Note: the PDK is modified. The flow below ran on IHP SG13G2 with a modified .lib file, in which the cells' delays, pin capacitances and power were randomly rescaled. The results are therefore not those of the original IHP SG13G2. The other PDK files (.lef, .gds, wire RC) are unchanged.

==> config.mk <==
export PLATFORM = ihp-sg13g2
export DESIGN_NAME = genius_round_ctrl
export DESIGN_NICKNAME = d
export VERILOG_FILES = /design/src/rtl/genius_pkg.sv /design/src/rtl/genius_round_ctrl_timer.sv /design/src/rtl/genius_round_ctrl.sv
export SDC_FILE = /design/constraint.sdc
export NUM_CORES = 1
export LEC_CHECK = 0
export ABC_AREA = 1
export BUFFER_PORTS_ARGS = -buffer_cell sg13g2_buf_2
export CORE_MARGIN = 24
export CORE_UTILIZATION = 65
export CTS_CLUSTER_SIZE = 8
export DETAILED_ROUTE_END_ITERATION = 8
export LIB_FILES = /design/modified/sg13g2_stdcell_typ_1p20V_25C.lib
export PLACE_DENSITY_LB_ADDON = 0.12
export SETUP_SLACK_MARGIN = 0.5
export SYNTH_ARGS = -nofsm -noshare
export SYNTH_HDL_FRONTEND = slang
export SYNTH_SLANG_ARGS = --single-unit
==> constraint.sdc <==
create_clock -name clock -period 3.4 [get_ports clock]
set_input_delay 0.51 -clock clock [delete_from_list [all_inputs] [get_ports clock]]
set_output_delay 0.51 -clock clock [all_outputs]
set_load 0.01 [all_outputs]
==> src/rtl/genius_pkg.sv <==
// Shared types and helpers for the Genius round sequencer.
package genius_pkg;

  typedef enum logic [2:0] {
    ST_IDLE,
    ST_SHOW_ON,
    ST_SHOW_OFF,
    ST_WAIT_PRESS,
    ST_WAIT_RELEASE,
    ST_ADVANCE
  } state_t;

  localparam logic [1:0] SYM_ZERO = 2'd0;
  localparam logic [1:0] SYM_ONE  = 2'd1;
  localparam logic [1:0] SYM_TWO  = 2'd2;
  localparam logic [1:0] INVALID  = 2'd3;

  // Button pattern a correct press must produce; INVALID maps to no buttons,
  // so any press against it is a mismatch.
  function automatic logic [2:0] sym_to_onehot(input logic [1:0] sym);
    logic [2:0] onehot;
    case (sym)
      SYM_ZERO: onehot = 3'b001;
      SYM_ONE:  onehot = 3'b010;
      SYM_TWO:  onehot = 3'b100;
      default:  onehot = 3'b000;
    endcase
    return onehot;
  endfunction

endpackage

==> src/rtl/genius_round_ctrl_timer.sv <==
// Loadable down-counter shared by the show, gap and press-timeout phases.
// A phase of N cycles is loaded with N-1 on entry; done marks its last cycle.
module genius_cycle_timer #(
  parameter int WIDTH = 8
) (
  input  logic             clock,
  input  logic             reset,
  input  logic             load,
  input  logic [WIDTH-1:0] load_value,
  input  logic             enable,
  output logic             done
);

  logic [WIDTH-1:0] count;

  // Load has priority; otherwise count down and park at zero.
  always_ff @(posedge clock) begin
    if (reset) begin
      count <= '0;
    end else if (load) begin
      count <= load_value;
    end else if (enable && (count != '0)) begin
      count <= count - WIDTH'(1);
    end
  end

  assign done = (count == '0);

endmodule

==> src/rtl/genius_round_ctrl.sv <==
// Genius round sequencer: plays back the pattern for the current level,
// then checks one debounced button press per symbol with a press timeout.
//
// state           | meaning
// ST_IDLE         | waiting for a start rising edge
// ST_SHOW_ON      | symbol at step displayed for ON_CYCLES
// ST_SHOW_OFF     | blank gap for OFF_CYCLES after each symbol
// ST_WAIT_PRESS   | waiting for a press event, timeout running
// ST_WAIT_RELEASE | correct press seen, waiting for all buttons released
// ST_ADVANCE      | round complete, win or move to next level
module genius_round_ctrl
  import genius_pkg::*;
#(
  parameter int MAX_LEVEL      = 16,
  parameter int ON_CYCLES      = 12_500_000,
  parameter int OFF_CYCLES     = 6_250_000,
  parameter int TIMEOUT_CYCLES = 150_000_000
) (
  input  logic       clock,
  input  logic       reset,
  input  logic       start,
  input  logic [2:0] btn,
  output logic [3:0] pat_addr,
  input  logic [1:0] pat_data,
  output logic       show_valid,
  output logic [1:0] show_sym,
  output logic [3:0] level,
  output logic [3:0] step,
  output logic       busy,
  output logic       win,
  output logic       fail
);

  localparam int MAX_A   = (ON_CYCLES > OFF_CYCLES) ? ON_CYCLES : OFF_CYCLES;
  localparam int MAX_CYC = (MAX_A > TIMEOUT_CYCLES) ? MAX_A : TIMEOUT_CYCLES;
  localparam int CNT_W   = (MAX_CYC > 2) ? $clog2(MAX_CYC) : 1;
  localparam logic [3:0] LAST_LEVEL = 4'(MAX_LEVEL - 1);

  state_t           state;
  state_t           next_state;
  logic             start_q;
  logic [2:0]       btn_q;
  logic             start_evt;
  logic             press_evt;
  logic             step_last;
  logic             fail_set;
  logic             win_set;
  logic             t_load;
  logic             t_enable;
  logic [CNT_W-1:0] t_load_value;
  logic             t_done;

  assign start_evt = start && !start_q;
  assign press_evt = (btn != 3'b000) && (btn_q == 3'b000);
  assign step_last = (step == level);
  assign pat_addr  = step;

  genius_cycle_timer #(
    .WIDTH(CNT_W)
  ) u_timer (
    .clock     (clock),
    .reset     (reset),
    .load      (t_load),
    .load_value(t_load_value),
    .enable    (t_enable),
    .done      (t_done)
  );

  // State register.
  always_ff @(posedge clock) begin
    if (reset) begin
      state <= ST_IDLE;
    end else begin
      state <= next_state;
    end
  end

  // Next-state logic and end-of-game verdicts; a press beats a same-cycle timeout.
  always_comb begin
    next_state = state;
    fail_set   = 1'b0;
    win_set    = 1'b0;
    case (state)
      ST_IDLE: begin
        if (start_evt) next_state = ST_SHOW_ON;
      end
      ST_SHOW_ON: begin
        if (t_done) next_state = ST_SHOW_OFF;
      end
      ST_SHOW_OFF: begin
        if (t_done) next_state = step_last ? ST_WAIT_PRESS : ST_SHOW_ON;
      end
      ST_WAIT_PRESS: begin
        if (press_evt) begin
          if (btn == sym_to_onehot(pat_data)) begin
            next_state = ST_WAIT_RELEASE;
          end else begin
            fail_set   = 1'b1;
            next_state = ST_IDLE;
          end
        end else if (t_done) begin
          fail_set   = 1'b1;
          next_state = ST_IDLE;
        end
      end
      ST_WAIT_RELEASE: begin
        if (btn == 3'b000) next_state = step_last ? ST_ADVANCE : ST_WAIT_PRESS;
      end
      ST_ADVANCE: begin
        if (level == LAST_LEVEL) begin
          win_set    = 1'b1;
          next_state = ST_IDLE;
        end else begin
          next_state = ST_SHOW_ON;
        end
      end
      default: next_state = ST_IDLE;
    endcase
  end

  // Timer reload on every state entry with the duration of the state being entered.
  always_comb begin
    t_load       = (next_state != state);
    t_enable     = (state == ST_SHOW_ON) || (state == ST_SHOW_OFF) ||
                   (state == ST_WAIT_PRESS);
    t_load_value = '0;
    case (next_state)
      ST_SHOW_ON:    t_load_value = CNT_W'(ON_CYCLES - 1);
      ST_SHOW_OFF:   t_load_value = CNT_W'(OFF_CYCLES - 1);
      ST_WAIT_PRESS: t_load_value = CNT_W'(TIMEOUT_CYCLES - 1);
      default:       t_load_value = '0;
    endcase
  end

  // Output decode from the registered state.
  always_comb begin
    show_valid = (state == ST_SHOW_ON);
    busy       = (state != ST_IDLE);
    show_sym   = show_valid ? pat_data : 2'd0;
  end

  // Level/step bookkeeping, input edge history and one-cycle verdict pulses.
  always_ff @(posedge clock) begin
    if (reset) begin
      level   <= 4'd0;
      step    <= 4'd0;
      start_q <= 1'b0;
      btn_q   <= 3'b000;
      win     <= 1'b0;
      fail    <= 1'b0;
    end else begin
      start_q <= start;
      btn_q   <= btn;
      win     <= win_set;
      fail    <= fail_set;
      case (state)
        ST_IDLE: begin
          if (start_evt) begin
            level <= 4'd0;
            step  <= 4'd0;
          end
        end
        ST_SHOW_OFF: begin
          if (t_done) step <= step_last ? 4'd0 : step + 4'd1;
        end
        ST_WAIT_RELEASE: begin
          if ((btn == 3'b000) && !step_last) step <= step + 4'd1;
        end
        ST_ADVANCE: begin
          if (level != LAST_LEVEL) begin
            level <= level + 4'd1;
            step  <= 4'd0;
          end
        end
        default: ;
      endcase
    end
  end

endmodule
==> ihp-sg13g2_excerpts/config.mk <==
# Excerpt of ihp-sg13g2/config.mk
# The design's config.mk overrides what is set with ?=.
export DONT_USE_CELLS += \
sg13g2_lgcp_1 \
sg13g2_sighold \
sg13g2_slgcp_1 \
sg13g2_dfrbp_2
export MIN_ROUTING_LAYER    ?= Metal2
export MAX_ROUTING_LAYER    ?= Metal5
==> ihp-sg13g2_excerpts/tech.lef <==
# Excerpt of ihp-sg13g2/lef/sg13g2_tech.lef
LAYER Metal1
  TYPE ROUTING ;
  DIRECTION HORIZONTAL ;
  PITCH 0.42 ;
  WIDTH 0.16 ;
END Metal1
LAYER Metal2
  TYPE ROUTING ;
  DIRECTION VERTICAL ;
  PITCH 0.48 ;
  WIDTH 0.20 ;
END Metal2
LAYER Metal3
  TYPE ROUTING ;
  DIRECTION HORIZONTAL ;
  PITCH 0.42 ;
  WIDTH 0.20 ;
END Metal3
LAYER Metal4
  TYPE ROUTING ;
  DIRECTION VERTICAL ;
  PITCH 0.48 ;
  WIDTH 0.20 ;
END Metal4
LAYER Metal5
  TYPE ROUTING ;
  DIRECTION HORIZONTAL ;
  PITCH 0.42 ;
  WIDTH 0.20 ;
END Metal5
# Excerpt of ihp-sg13g2/lef/sg13g2_stdcell.lef
SITE CoreSite
  CLASS CORE ;
  SIZE 0.48 BY 3.78 ;
END CoreSite
==> ihp-sg13g2_excerpts/setRC.tcl <==
# Excerpt of ihp-sg13g2/setRC.tcl
# Resistance in kohm and capacitance in pF, per um of wire. Final timing uses extracted values instead.
set_layer_rc -layer Metal2 -resistance 2.53519E-03 -capacitance 1.69121E-04
set_layer_rc -layer Metal3 -resistance 1.54329E-03 -capacitance 1.82832E-04
set_layer_rc -layer Metal4 -resistance 6.31424E-04 -capacitance 1.66454E-04
set_layer_rc -layer Metal5 -resistance 6.84051E-04 -capacitance 8.57431E-05
set_wire_rc -signal -resistance 2.07259E-03 -capacitance 1.73072E-04
set_wire_rc -clock -resistance 2.48603E-03 -capacitance 1.44812E-04
==> ihp-sg13g2_excerpts/modified/cells.lib <==
/* Modified .lib (not the original IHP SG13G2 values) */
/* Excerpt of the modified library that the flow read. Cells: for some kinds of gate, the type with
   the most instances after synthesis of run 1. Some cells of the worst setup path after synthesis
   of run 1 are included. Some of that path's arcs have their delay table, with only the index
   points near the path's slews and loads. Further tables are examples, with their first few index
   points only. Other cells, attributes and tables are omitted. */
/* /design/modified/sg13g2_stdcell_typ_1p20V_25C.lib (modified) */
library (sg13g2_stdcell_typ_1p20V_25C) {
  delay_model : table_lookup;
  capacitive_load_unit (1,pf);
  leakage_power_unit : "1pW";
  time_unit : "1ns";
  voltage_unit : "1V";
  nom_voltage : 1.2;
  power_lut_template (POWER_7x7ds1) {
    variable_1 : input_transition_time;
    variable_2 : total_output_net_capacitance;
  }
  lu_table_template (TIMING_DELAY_7x7ds1) {
    variable_1 : input_net_transition;
    variable_2 : total_output_net_capacitance;
  }
  power_lut_template (passive_POWER_7x1ds1) {
    variable_1 : input_transition_time;
  }
  cell (sg13g2_a21o_1) {
    area : 12.7008;
    cell_leakage_power : 121.888;
    pin (X) {
      direction : "output";
      function : "((A1*A2)+B1)";
      timing () {
        related_pin : "A1";
        timing_sense : positive_unate;
        timing_type : combinational;
        cell_rise (TIMING_DELAY_7x7ds1) {
          index_1 ("0.0186, 0.0966");
          index_2 ("0.001, 0.0234");
          values ( \
            "0.0920763, 0.172664", \
            "0.132973, 0.213703" \
          );
        }
      }
    }
    pin (A1) {
      direction : "input";
      capacitance : 0.00279911;
    }
    pin (A2) {
      direction : "input";
      capacitance : 0.00289156;
    }
    pin (B1) {
      direction : "input";
      capacitance : 0.00271058;
    }
  }
  cell (sg13g2_buf_1) {
    area : 7.2576;
    cell_leakage_power : 54.0553;
    pin (X) {
      direction : "output";
      function : "A";
    }
    pin (A) {
      direction : "input";
      capacitance : 0.00185598;
    }
  }
  cell (sg13g2_buf_2) {
    area : 9.072;
    pin (X) {
      direction : "output";
      function : "A";
      timing () {
        related_pin : "A";
        timing_sense : positive_unate;
        timing_type : combinational;
        cell_fall (TIMING_DELAY_7x7ds1) {
          index_1 ("0.0186, 0.0966");
          index_2 ("0.001, 0.0468");
          values ( \
            "0.0592163, 0.118891", \
            "0.0944088, 0.155345" \
          );
        }
      }
    }
    pin (A) {
      direction : "input";
      capacitance : 0.00214779;
    }
  }
  cell (sg13g2_dfrbpq_1) {
    area : 48.9888;
    cell_leakage_power : 280.784;
    pin (Q) {
      direction : "output";
      function : "IQ";
      timing () {
        related_pin : "CLK";
        timing_sense : non_unate;
        timing_type : rising_edge;
        cell_fall (TIMING_DELAY_7x7ds1) {
          index_1 ("0.0186, 0.0966, 0.174");
          index_2 ("0.001, 0.0234, 0.039");
          values ( \
            "0.121885, 0.165203, 0.192547", \
            "0.151596, 0.195014, 0.222466", \
            "0.17157, 0.214965, 0.242387" \
          );
        }
      }
    }
    pin (CLK) {
      direction : "input";
      capacitance : 0.00224344;
      internal_power () {
        rise_power (passive_POWER_7x1ds1) {
          index_1 ("0.0186, 0.0966, 0.174");
          values ( \
            "0.00972118, 0.00938124, 0.00940447" \
          );
        }
      }
    }
    pin (D) {
      direction : "input";
      capacitance : 0.00114989;
    }
    pin (RESET_B) {
      direction : "input";
      capacitance : 0.00412019;
    }
    ff (IQ,IQN) {
      clear : "RESET_B'";
      clocked_on : "CLK";
      next_state : "D";
    }
  }
  cell (sg13g2_inv_1) {
    area : 5.4432;
    cell_leakage_power : 38.432;
    pin (Y) {
      direction : "output";
      function : "!(A)";
      timing () {
        related_pin : "A";
        timing_sense : negative_unate;
        timing_type : combinational;
        cell_rise (TIMING_DELAY_7x7ds1) {
          index_1 ("0.0186, 0.0966, 0.174");
          index_2 ("0.001, 0.0234, 0.039");
          values ( \
            "0.0246776, 0.101876, 0.153764", \
            "0.0478001, 0.152855, 0.20681", \
            "0.0593512, 0.193236, 0.253484" \
          );
        }
      }
      internal_power () {
        related_pin : "A";
        rise_power (POWER_7x7ds1) {
          index_1 ("0.0186, 0.0966");
          index_2 ("0.001, 0.0234");
          values ( \
            "0.00153355, 0.00197206", \
            "0.0015331, 0.00172796" \
          );
        }
      }
    }
    pin (A) {
      direction : "input";
      capacitance : 0.00326889;
    }
  }
  cell (sg13g2_nand2_1) {
    area : 7.2576;
    cell_leakage_power : 33.3107;
    pin (Y) {
      direction : "output";
      function : "!(A*B)";
      internal_power () {
        related_pin : "B";
        rise_power (POWER_7x7ds1) {
          index_1 ("0.0186, 0.0966, 0.174");
          index_2 ("0.001, 0.0234");
          values ( \
            "0.00214833, 0.00231082", \
            "0.00198032, 0.00216089", \
            "0.00210844, 0.00209298" \
          );
        }
      }
    }
    pin (A) {
      direction : "input";
      capacitance : 0.00337654;
    }
    pin (B) {
      direction : "input";
      capacitance : 0.0034844;
    }
  }
  cell (sg13g2_nand3_1) {
    area : 9.072;
    pin (Y) {
      direction : "output";
      function : "!(A*B*C)";
      timing () {
        related_pin : "A";
        timing_sense : negative_unate;
        timing_type : combinational;
        cell_fall (TIMING_DELAY_7x7ds1) {
          index_1 ("0.0186, 0.0966");
          index_2 ("0.001, 0.0234, 0.039");
          values ( \
            "0.0285542, 0.117158, 0.177649", \
            "0.0451234, 0.141103, 0.201938" \
          );
        }
      }
    }
    pin (A) {
      direction : "input";
      capacitance : 0.00336933;
    }
    pin (B) {
      direction : "input";
      capacitance : 0.0035211;
    }
    pin (C) {
      direction : "input";
      capacitance : 0.00348563;
    }
  }
  cell (sg13g2_nor2_1) {
    area : 7.2576;
    cell_leakage_power : 41.4618;
    pin (Y) {
      direction : "output";
      function : "!(A+B)";
    }
    pin (A) {
      direction : "input";
      capacitance : 0.0026758;
    }
    pin (B) {
      direction : "input";
      capacitance : 0.00256877;
    }
  }
  cell (sg13g2_nor2_2) {
    area : 10.8864;
    pin (Y) {
      direction : "output";
      function : "!(A+B)";
      timing () {
        related_pin : "A";
        timing_sense : negative_unate;
        timing_type : combinational;
        cell_rise (TIMING_DELAY_7x7ds1) {
          index_1 ("0.0186, 0.0966");
          index_2 ("0.001, 0.0234");
          values ( \
            "0.0464856, 0.12532", \
            "0.0740192, 0.16154" \
          );
        }
      }
    }
    pin (A) {
      direction : "input";
      capacitance : 0.00510692;
    }
    pin (B) {
      direction : "input";
      capacitance : 0.0049318;
    }
  }
  cell (sg13g2_o21ai_1) {
    area : 9.072;
    cell_leakage_power : 92.4472;
    pin (Y) {
      direction : "output";
      function : "!((A1+A2)*B1)";
      timing () {
        related_pin : "A1";
        timing_sense : negative_unate;
        timing_type : combinational;
        cell_rise (TIMING_DELAY_7x7ds1) {
          index_1 ("0.0186, 0.0966");
          index_2 ("0.001, 0.0234, 0.039");
          values ( \
            "0.043447, 0.145358, 0.21514", \
            "0.0619764, 0.166421, 0.236387" \
          );
        }
      }
    }
    pin (A1) {
      direction : "input";
      capacitance : 0.00370871;
    }
    pin (A2) {
      direction : "input";
      capacitance : 0.00367466;
    }
    pin (B1) {
      direction : "input";
      capacitance : 0.00353059;
    }
  }
  cell (sg13g2_or2_1) {
    area : 9.072;
    cell_leakage_power : 85.0223;
    pin (X) {
      direction : "output";
      function : "(A+B)";
      timing () {
        related_pin : "A";
        timing_sense : positive_unate;
        timing_type : combinational;
        cell_rise (TIMING_DELAY_7x7ds1) {
          index_1 ("0.0186, 0.0966, 0.174");
          index_2 ("0.001, 0.0234");
          values ( \
            "0.042275, 0.0917557", \
            "0.0701478, 0.120021", \
            "0.0881227, 0.138648" \
          );
        }
      }
    }
    pin (A) {
      direction : "input";
      capacitance : 0.00237;
    }
    pin (B) {
      direction : "input";
      capacitance : 0.00220524;
    }
  }
  cell (sg13g2_tiehi) {
    area : 7.2576;
    cell_leakage_power : 27.8717;
    pin (L_HI) {
      direction : "output";
      function : "1";
    }
  }
  cell (sg13g2_xnor2_1) {
    area : 14.5152;
    cell_leakage_power : 77.9068;
    pin (Y) {
      direction : "output";
      function : "!(A^B)";
      timing () {
        related_pin : "A";
        timing_sense : non_unate;
        timing_type : combinational;
        cell_rise (TIMING_DELAY_7x7ds1) {
          index_1 ("0.0186, 0.0966, 0.174");
          index_2 ("0.001, 0.0234");
          values ( \
            "0.0603797, 0.206921", \
            "0.090951, 0.242627", \
            "0.109942, 0.273467" \
          );
        }
      }
    }
    pin (A) {
      direction : "input";
      capacitance : 0.0047223;
    }
    pin (B) {
      direction : "input";
      capacitance : 0.00427418;
    }
  }
}
Results with the modified .lib:
---- Use of the excerpt's cells after synthesis of run 1 ----
instances and area
  cell type         number  area (um^2)
  inv_1             106     577.0
  nand2_1           88      638.7
  o21ai_1           58      526.2
  dfrbpq_1          45      2204.5
  nand3_1           43      390.1
  nor2_1            13      94.3
  xnor2_1           10      145.2
  buf_1             10      72.6
  a21o_1            6       76.2
  buf_2             5       45.4
  nor2_2            2       21.8
  or2_1             2       18.1
  tiehi             1       7.3
  other types (13)  59      609.6
  total             448     5426.9

---- Worst setup path after synthesis of run 1, arc by arc ----
OpenSTA, ideal clock, no wires.
start of the path
  path kind ............................... register to register
  launch clock arrival .................... 0.0000 ns
arc by arc
  cell type  pins      edge in and out  slew at the input (ns)  fanout  output load (pF)  cell delay (ns)  output arrival (ns)
  dfrbpq_1   CLK -> Q  rise -> fall     0.0000                  5       0.0183            0.1482           0.1482
  nor2_2     A -> Y    fall -> rise     0.0506                  3       0.0106            0.0932           0.2414
  nand4_1    A -> Y    rise -> fall     0.0770                  5       0.0159            0.1294           0.3708
  inv_1      A -> Y    fall -> rise     0.1356                  1       0.0034            0.0664           0.4372
  nand4_1    A -> Y    rise -> fall     0.0528                  4       0.0140            0.1135           0.5507
  nor2b_2    A -> Y    fall -> rise     0.1229                  4       0.0140            0.1177           0.6684
  nand4_1    A -> Y    rise -> fall     0.1068                  6       0.0200            0.1594           0.8278
  nand2_1    A -> Y    fall -> rise     0.1680                  1       0.0034            0.0422           0.8700
  nand2_1    A -> Y    rise -> fall     0.0339                  2       0.0051            0.0342           0.9042
  nand3b_1   A_N -> Y  fall -> fall     0.0302                  4       0.0134            0.1024           1.0066
  nand2_1    A -> Y    fall -> rise     0.0895                  1       0.0067            0.0410           1.0476
  nand2b_2   B -> Y    rise -> fall     0.0329                  5       0.0290            0.0623           1.1099
  inv_4      A -> Y    fall -> rise     0.0639                  6       0.0205            0.0513           1.1612
  nand2_2    A -> Y    rise -> fall     0.0433                  9       0.0287            0.0646           1.2258
  buf_2      A -> X    fall -> fall     0.0640                  10      0.0337            0.1228           1.3486
  nand3_1    A -> Y    fall -> rise     0.0618                  1       0.0034            0.0304           1.3790
  nand3_1    A -> Y    rise -> fall     0.0305                  1       0.0032            0.0399           1.4189
  inv_1      A -> Y    fall -> rise     0.0438                  1       0.0011            0.0327           1.4516
end of the path
  data arrival time ....................... 1.4516 ns
  data required time ...................... 3.3080 ns
  setup slack ............................. 1.8565 ns

Results with the modified .lib:
==> results.cfg, run 1 <==
[synth]
synth_seq_cells = 45
syn_area_um2 = 5430
yosysTopAreaCellShare_pct = 40.6
yosys.area.top_type = dfrbpq_1
postSynthCellCount = 448
seq_area_frac_synth_pct = 40.6
synth_area_leaders = dfrbpq_1, nand2_1, inv_1
yosys.cell_types.count = 26
yosys_most_used_dff = dfrbpq_1
yosys_warnings = 1
avgSynthCellArea_um2 = 12.1

[job]
maxCapViolCount = 0

[cells_and_area]
area_growth_pct = 12.7
nNetsFinal = 537
fill_cells = 395
diodes = 0
drive_above_1_share_pct = 8.87

[global_route]
first_global_vias = 2680
antenna_found_initial = 0
overflow = 0
grt_pass1_wl_um = 15800
grt_util_all_layers_pct = 6.93
grt_start_max_net_pins = 9

[die]
initial_core_util_pct = 68.4
die_y_um = 139
die_w_um = 139
fp.dieArea_um2 = 19400
nWellTaps = 0
ios = 26
core_um2 = 7930
std_cell_rows = 23

[timing]
finalSetupViolations = 0
period_minus_slack_ns = 2.20
finalCritPeriodShare_pct = 64.7
worst_slew_pin_slew_ns = 0.388
fmaxAchievable_mhz = 454
slew_headroom_pct = 84.5
setup_tns_ns = 0
finClkSkew_ns = 0.00548
worst_hold_slack_ns = 0.287
drv_fanout = 0
rsz0062_at_grt = no
hold_viol_final = 0
maxSlewViolCount = 0

[power_and_ir_drop]
switchingPower_uw = 358
p_int_uw = 916
p_clk_share_pct = 15.5
power_density_nw_per_um2 = 208
peakVddDrop_mv = 2.12
p_seq_share_pct = 58.0
p_leak_uw = 0.0687
combPwrFrac_pct = 26.5
switching_share_pct = 28.1

[clocking]
clock_path_buffers = 2
cts_made_buffers = 9
hold_buffers = 0
insertion_delay_ns = 0.21
h-tree-depth = 3
cts_resized = 0
clk_pin_slew_ns = 0.04
postCtsSetupBuffers = 0
root_buffer = buf_4
tritoncts = done
clkSinkCount = 45

[detailed_routing]
wl_um = 9340
wl_per_cell_um = 17.6
wl_metal4_um = 412
wl_metal3_um = 3840
first_pass_iters = 4
drcViolationCount = 0
ant_nets = 0
wirelength_metal2_um = 5080
vias = 2733
drt_iter0_drc = 240
viasPerCell = 5.16

[setup_path]
crit_type = reg -> reg
ff2ff_setup_slack_ns = 1.20
cp.arrival_ns = 2.32
crit_path_start_kind = flip-flop
worstPathMaxFanout = 8
rr_startpoint = u_timer.count[0]
reg2reg_to = u_timer.count[9]
reg2reg_depth = 19
critPathCaptureType = flip-flop
required_ns = 3.52

[placement]
routabilityCongestion = 0.492
hpwl_um = 7410
numPortBuffers = 25

[min_path]
worstHoldPathCells = 2
hold_path_class = reg -> reg
min_to = win
hold_path.startpoint = level[2]

[outcome]
outcome = finished, final reports clean
[cell usage after synthesis (all sizes together), types with 2 or more instances]
master / count
nand2: 91
nand3b: 5
or2: 2
xor2: 3
xnor2: 10
buf: 17
nand2b: 26
o21ai: 58
nand3: 43
nand4: 8
dfrbpq: 45
nor3: 6
nor2: 15
inv: 109
a21o: 6
[state kept, by name, indices dropped and copies added (netlist names)]
register and count:
u_timer.count 28, level 4, pat_addr 4, btn_q 3, state 3, fail 1
start_q 1, win 1
[routing by layer]
layer	track usage (%)	part of all wire [%]	vias to the layer above
Metal3	9.92	41	89
Metal5	0	0	-
Metal4	0	4.4	0
Metal1	-	-	1529
Metal2	18.8	54	1115
[critical path, stage by stage, from the launching register on]
cell and delay (ns):
dfrbpq_1 0.17, nor2_2 0.11, nand4_1 0.17, inv_1 0.09, nand4_1 0.13, nor2b_2 0.15, nand4_1 0.20, nand2_1 0.05
nand2_1 0.04, nand3b_1 0.11, nand2_1 0.04, nand2b_2 0.07, inv_4 0.05, buf_1 0.15, buf_1 0.20, buf_1 0.20
nand2_1 0.05, nand3_1 0.03, nand2b_1 0.04, inv_1 0.04
[power by group through the flow]
stage                     Combinational, uW  Sequential (uW)  Clock (uW)
after floorplan                         273              735           0
after global placement                  321              744           0
after detailed placement                332              746           0
after CTS                               335              739         202
after global routing                    381              744         225
final                                   337              739         197
[placed cells by master, fill, tap and decap left out]
cell,synthesis,routed
buf_1,10,18
nand2_1,88,88
a21oi_1,1,1
nor4_1,1,1
nand3_1,43,43
nor2_2,2,2
dfrbpq_1,45,45
o21ai_1,58,58
xnor2_1,10,10
nor2_1,13,13
nand4_1,8,8
inv_1,106,106
nand2_2,3,3
xor2_1,3,3
tiehi,1,45
nand2b_2,1,1
nand3b_1,5,5
a21o_1,6,6
nor3_1,6,6
nor2b_2,1,1
inv_4,1,1
inv_2,2,2
buf_4,2,9
or2_1,2,2
nand2b_1,25,25
buf_2,5,28
[per-stage QoR]
step           power (uW)  cells  util (%)  setup slack (ns)  area, um^2
2_1_floorplan        1010    492         -              1.86        5750
3_3_place_gp         1070    518      75.1              1.31        5960
3_5_place_dp         1080    518      75.1              1.24        5960
4_1_cts              1280    530      77.1              1.22        6110
5_1_grt              1350    530      77.1             0.967        6110
6_report             1270    530      77.1              1.20        6110
[worst max path at each step]
stage	to	start	slack, ns
6_report	u_timer.count[9]	u_timer.count[0]	1.20
5_1_grt	u_timer.count[6]	u_timer.count[0]	0.97
4_1_cts	u_timer.count[9]	u_timer.count[0]	1.22
3_5_place_dp	u_timer.count[9]	u_timer.count[0]	1.24
3_3_place_gp	u_timer.count[6]	u_timer.count[0]	1.31
2_1_floorplan	u_timer.count[16]	u_timer.count[0]	1.86
[final cells by class]
type / count / area (um^2) / area share, %
clock buffer: 12 / 158 / 2.58
inverter: 109 / 602 / 9.85
multi-input combinational: 276 / 2470 / 40.3
sequential: 45 / 2200 / 36.1
tie: 45 / 327 / 5.34
timing repair buffer: 43 / 357 / 5.85
[cells by family after synthesis]
| family | Yosys count | share of synthesized area (%) |
|---|---|---|
| xor+xnor | 13 | 3.48 |
| flops | 45 | 40.6 |
| other cells | 1 | 0.134 |
| compound gates | 65 | 11.3 |
| simple gates | 198 | 30.7 |
| buf+inv | 126 | 13.8 |
(Power assumes the default switching activity.)
==> inputs of run 2 (changes only) <==
--- a/config.mk
+++ b/config.mk
@@ -8,7 +8,7 @@
 export ABC_AREA = 1
 export BUFFER_PORTS_ARGS = -buffer_cell sg13g2_buf_2
 export CORE_MARGIN = 24
-export CORE_UTILIZATION = 65
+export CORE_UTILIZATION = 60
 export CTS_CLUSTER_SIZE = 8
 export DETAILED_ROUTE_END_ITERATION = 8
 export LIB_FILES = /design/modified/sg13g2_stdcell_typ_1p20V_25C.lib
==> constraint.sdc (replaced) <==
create_clock -name clock -period 2.2 [get_ports clock]
set_input_delay 0.33 -clock clock [delete_from_list [all_inputs] [get_ports clock]]
set_output_delay 0.33 -clock clock [all_outputs]
set_load 0.01 [all_outputs]
Results with the modified .lib:
==> results.cfg, run 2 (synthesized netlist as in run 1, its figures left out) <==
[outcome]
outcome = finished, final reports clean

[detailed_routing]
wl_metal4_um = 501
wl_per_cell_um = 17.3
ant_nets = 0
topRoutingLayerUsed = Metal4
viasPerCell = 5.14
drt_iter0_drc = 267
first_pass_iters = 4
drcViolationCount = 0
wl_metal3_um = 3720
wirelength_metal2_um = 5390
vias = 2851
wl_um = 9610

[cells_and_area]
fin_util_pct = 73.7
area_growth_pct = 17.1
mostFrequentLayoutCell = inv_1
diodes = 0
drive_above_1_share_pct = 11.5
nNetsFinal = 562
largest_register_ffs = 28
regMostFlops = u_timer.count
final_cell_mix = inv_1, nand2_1, o21ai_1, tiehi

[clocking]
clkSinkCount = 45
root_buffer = buf_4
h-tree-depth = 3
insertion_delay_ns = 0.21
tritoncts = done
cts_made_buffers = 9
clk_pin_slew_ns = 0.04
clock_path_buffers = 2

[timing]
hold_viol_final = 0
setup_tns_ns = 0
setup_ws_ns = 0.608
finalCritPeriodShare_pct = 72.4
slew_headroom_pct = 85.5
rsz0062_at_grt = no
finClkSkew_ns = 0.00568
drv_fanout = 0
fmaxAchievable_mhz = 628
finalSetupViolations = 0
period_minus_slack_ns = 1.59
maxSlewViolCount = 0
worst_slew_pin_slew_ns = 0.363

[global_route]
first_global_vias = 2684
antenna_found_initial = 0
grt_util_all_layers_pct = 6.74
overflow = 0
grt_pass1_wl_um = 15800
grt_start_max_net_pins = 9

[setup_path]
endpoint = u_timer.count[12]
cp-startpoint = u_timer.count[1]
crit_type = reg -> reg
rr_startpoint = u_timer.count[1]
reg2reg_depth = 19
critPathCaptureType = flip-flop
cp.arrival_ns = 1.72
worstPathMaxFanout = 8
required_ns = 2.32
crit_path_start_kind = flip-flop
ff2ff_setup_slack_ns = 0.61
reg2reg_to = u_timer.count[12]

[placement]
numPortBuffers = 25
pre_cts_ws_ns = 0.255
hpwl_um = 7320
routabilityCongestion = 0.496

[die]
initial_core_util_pct = 62.9
nWellTaps = 0
ios = 26
fp.dieArea_um2 = 20500
std_cell_rows = 24
core_um2 = 8620
die_w_um = 143
die_y_um = 143

[power_and_ir_drop]
power_density_nw_per_um2 = 316
peakVddDrop_mv = 4.11
p_leak_uw = 0.0844

[min_path]
hold_path_class = in -> reg

[job]
maxCapViolCount = 0
[run 2: changes by cell type in the layout (fill, tap and decap cells not counted), sizes merged]
cell / previous run / this run
buf: 55 / 80
[run 2: timing repair]
item                                    4_1_cts  5_1_grt
gates resized for setup                       6       10
pin swaps                                     4        7
hold buffers                                  0        0
hold endpoints to repair                      0        0
endpoints found under the setup margin       31       31
setup buffers                                10       12
[run 2: per-layer routing]
layer | global-route usage (%) | vias up
Metal1 | - | 1570
Metal2 | 18.4 | 1197
Metal3 | 9.41 | 84
Metal4 | 0.253 | 0
Metal5 | 0 | -
[run 2: worst min path at each step]
stage | from | to | cells after the start | slack, ns
3_5_place_dp | level[1] | level[1] | 2 | 0.27
5_1_grt | start | start_q | 3 | 0.24
3_3_place_gp | level[1] | level[1] | 2 | 0.27
4_1_cts | start | start_q | 3 | 0.25
6_report | start | start_q | 3 | 0.26
2_1_floorplan | u_timer.count[24] | u_timer.count[24] | 4 | 0.26
[run 2: layout make-up]
| cell class | count | area [um^2] |
|---|---|---|
| inverters | 109 | 608 |
| repair buffers | 68 | 573 |
| flip-flops and latches | 45 | 2210 |
| fillers | 434 | 2270 |
| clock buffers | 12 | 158 |
| multi-input cells | 276 | 2480 |
| tie cells | 45 | 327 |
[run 2: critical path, cell delays in order (launching register included)]
cell and delay [ns]:
dfrbpq_2 0.16, nor2_2 0.08, nand4_1 0.09, inv_1 0.06, nand4_1 0.10, nor2b_2 0.10, nand4_1 0.06, buf_2 0.10
nand2_1 0.03, nand2_1 0.05, nand3b_1 0.09, nand2_1 0.04, nand2b_2 0.06, inv_4 0.07, nand2_2 0.06, buf_4 0.10
buf_2 0.10, o21ai_1 0.07, nand2b_1 0.06, inv_1 0.03
[run 2: metrics by stage]
stage | std cells | power [uW] | instance area [um^2] | hold slack (ns)
finish | 555 | 2010 | 6350 | 0.258
global route | 555 | 2130 | 6350 | 0.244
CTS | 543 | 1980 | 6230 | 0.249
detailed placement | 521 | 1670 | 5980 | 0.268
global placement | 521 | 1650 | 5980 | 0.271
floorplan | 492 | 1560 | 5750 | 0.262
[run 2: power by group]
group          switching (uW)  internal, uW
Sequential               58.4          1090
Clock                     165           137
Combinational             342           220
==> inputs of run 3 (changes only) <==
==> constraint.sdc (replaced) <==
create_clock -name clock -period 1.5 [get_ports clock]
set_input_delay 0.225 -clock clock [delete_from_list [all_inputs] [get_ports clock]]
set_output_delay 0.225 -clock clock [all_outputs]
set_load 0.01 [all_outputs]
Results with the modified .lib:
==> results.cfg, run 3 (synthesized netlist as in run 1, its figures left out) <==
[setup_path]
rr_startpoint = u_timer.count[6]
crit_type = reg -> reg
crit_path_start_kind = flip-flop
reg2reg_depth = 18
reg2reg_to = u_timer.count[6]
worstPathMaxFanout = 8
cp.arrival_ns = 1.65
required_ns = 1.62
endpoint = u_timer.count[6]
cp-startpoint = u_timer.count[6]
critPathCaptureType = flip-flop
ff2ff_setup_slack_ns = -0.03

[min_path]
hold_path_class = in -> reg

[global_route]
antenna_found_initial = 0
first_global_vias = 2921
grt_pass1_wl_um = 16800
grt_start_max_net_pins = 9
grt_util_all_layers_pct = 7.15
overflow = 0

[power_and_ir_drop]
p_seq_share_pct = 52.6
power_density_nw_per_um2 = 455
switching_share_pct = 28.0
switchingPower_uw = 886
p_leak_uw = 0.0738
finalPower_uw = 3170
p_clk_share_pct = 14.7
p_int_uw = 2280
combPwrFrac_pct = 32.7
peakVddDrop_mv = 9.26

[cells_and_area]
nNetsFinal = 600
layoutNonFillerInstCount = 597
regMostFlops = u_timer.count
largest_register_ffs = 28
mostFrequentLayoutCell = inv_1
diodes = 0
final_cell_mix = inv_1, nand2_1, buf_1, o21ai_1, tiehi
drive_above_1_share_pct = 15.2
area_growth_pct = 28.3

[die]
die_y_um = 143
die_w_um = 143
ios = 26
core_um2 = 8620
fp.dieArea_um2 = 20500
nWellTaps = 0
std_cell_rows = 24
initial_core_util_pct = 62.9

[detailed_routing]
first_pass_iters = 4
wl_um = 10300
vias = 3048
wl_per_cell_um = 17.3
ant_nets = 0
drcViolationCount = 0
drt_iter0_drc = 288
viasPerCell = 5.11

[timing]
maxSlewViolCount = 0
finalSetupViolations = 26
setup_ws_ns = -0.0338
hold_viol_final = 0
worst_hold_slack_ns = 0.149
slew_headroom_pct = 87.2
fmaxAchievable_mhz = 652
worst_slew_pin_slew_ns = 0.321
rsz0062_at_grt = yes
drv_fanout = 0
finClkSkew_ns = 0.00585
finalCritPeriodShare_pct = 102
period_minus_slack_ns = 1.53
setup_tns_ns = -0.447

[clocking]
tritoncts = done
h-tree-depth = 3
clock_path_buffers = 2
clkSinkCount = 45
clk_pin_slew_ns = 0.04
root_buffer = buf_4
hold_buffers = 0
insertion_delay_ns = 0.21
cts_made_buffers = 9

[outcome]
violations = negative setup slack
outcome = complete, but fails checks

[placement]
dp.cells = 553
hpwl_um = 7580
numPortBuffers = 25
routabilityCongestion = 0.494

[job]
maxCapViolCount = 0
## run 3: changes by cell type in the layout (fill, tap and decap cells not counted), moves of 3 or more
cell / before / now
nand2_2: 3 / 10
buf_2: 35 / 32
buf_8: 0 / 16
buf_1: 33 / 63
inv_4: 1 / 5
inv_1: 103 / 99
nand2_1: 88 / 81
## run 3: how the worst min path moves through the flow
stage | startpoint | endpoint | cells after the start | slack (ns)
final | start | start_q | 3 | 0.15
after global routing | start | start_q | 3 | 0.12
after CTS | start | start_q | 3 | 0.14
after detailed placement | level[1] | level[1] | 2 | 0.28
after global placement | level[1] | level[1] | 2 | 0.27
after floorplan | u_timer.count[24] | u_timer.count[24] | 4 | 0.26
## run 3: per-stage QoR
| step | utilization (%) | instance area [um^2] | worst slack [ns] |
|---|---|---|---|
| floorplan | - | 5800 | -0.0419 |
| global placement | 72.4 | 6240 | 0.0432 |
| detailed placement | 72.4 | 6240 | -0.0376 |
| CTS | 78.4 | 6760 | -0.00132 |
| global route | 80.7 | 6960 | -0.168 |
| finish | 80.7 | 6960 | -0.0338 |
## run 3: repair_timing
item,CTS,global route
endpoints found under the hold margin,0,0
endpoints found under the setup margin,38,38
pin swaps,7,7
gates resized for setup,35,23
setup buffers,20,8
## run 3: layout make-up
class,count,area [um^2]
multi-input cells,276,2510
flip-flops and latches,45,2210
fillers,377,1660
repair buffers,106,1100
inverters,109,630
tie cells,45,327
clock buffers,16,187
## run 3: power by group through the flow
stage,combinational (uW),clock [uW],sequential (uW)
6_report,1040,467,1660
3_3_place_gp,810,0,1670
3_5_place_dp,835,0,1680
5_1_grt,1160,538,1680
4_1_cts,939,489,1660
2_1_floorplan,636,0,1670
## run 3: worst max-delay path: stages (launching register included)
cell and delay [ns]:
dfrbpq_1 0.14, inv_1 0.07, nand3_1 0.08, nor2_2 0.10, nand4_1 0.11, nor2b_2 0.10
nand4_1 0.09, buf_8 0.11, nand2_2 0.02, nand2_2 0.03, nand3b_1 0.10, nand2_1 0.04
nand2b_2 0.06, inv_4 0.06, nand2_2 0.09, buf_8 0.11, o21ai_1 0.06, nand2b_1 0.05
inv_1 0.03
## run 3: routing by layer
metal   track usage (%)  share of wire [%]  wire (um)  up-vias
Metal2             20.0                 57       5930     1288
Metal3             9.68                 37       3800       92
Metal1                -                  -          -     1666
Metal5                0               0.18         19        -
Metal4            0.184                5.6        578        2
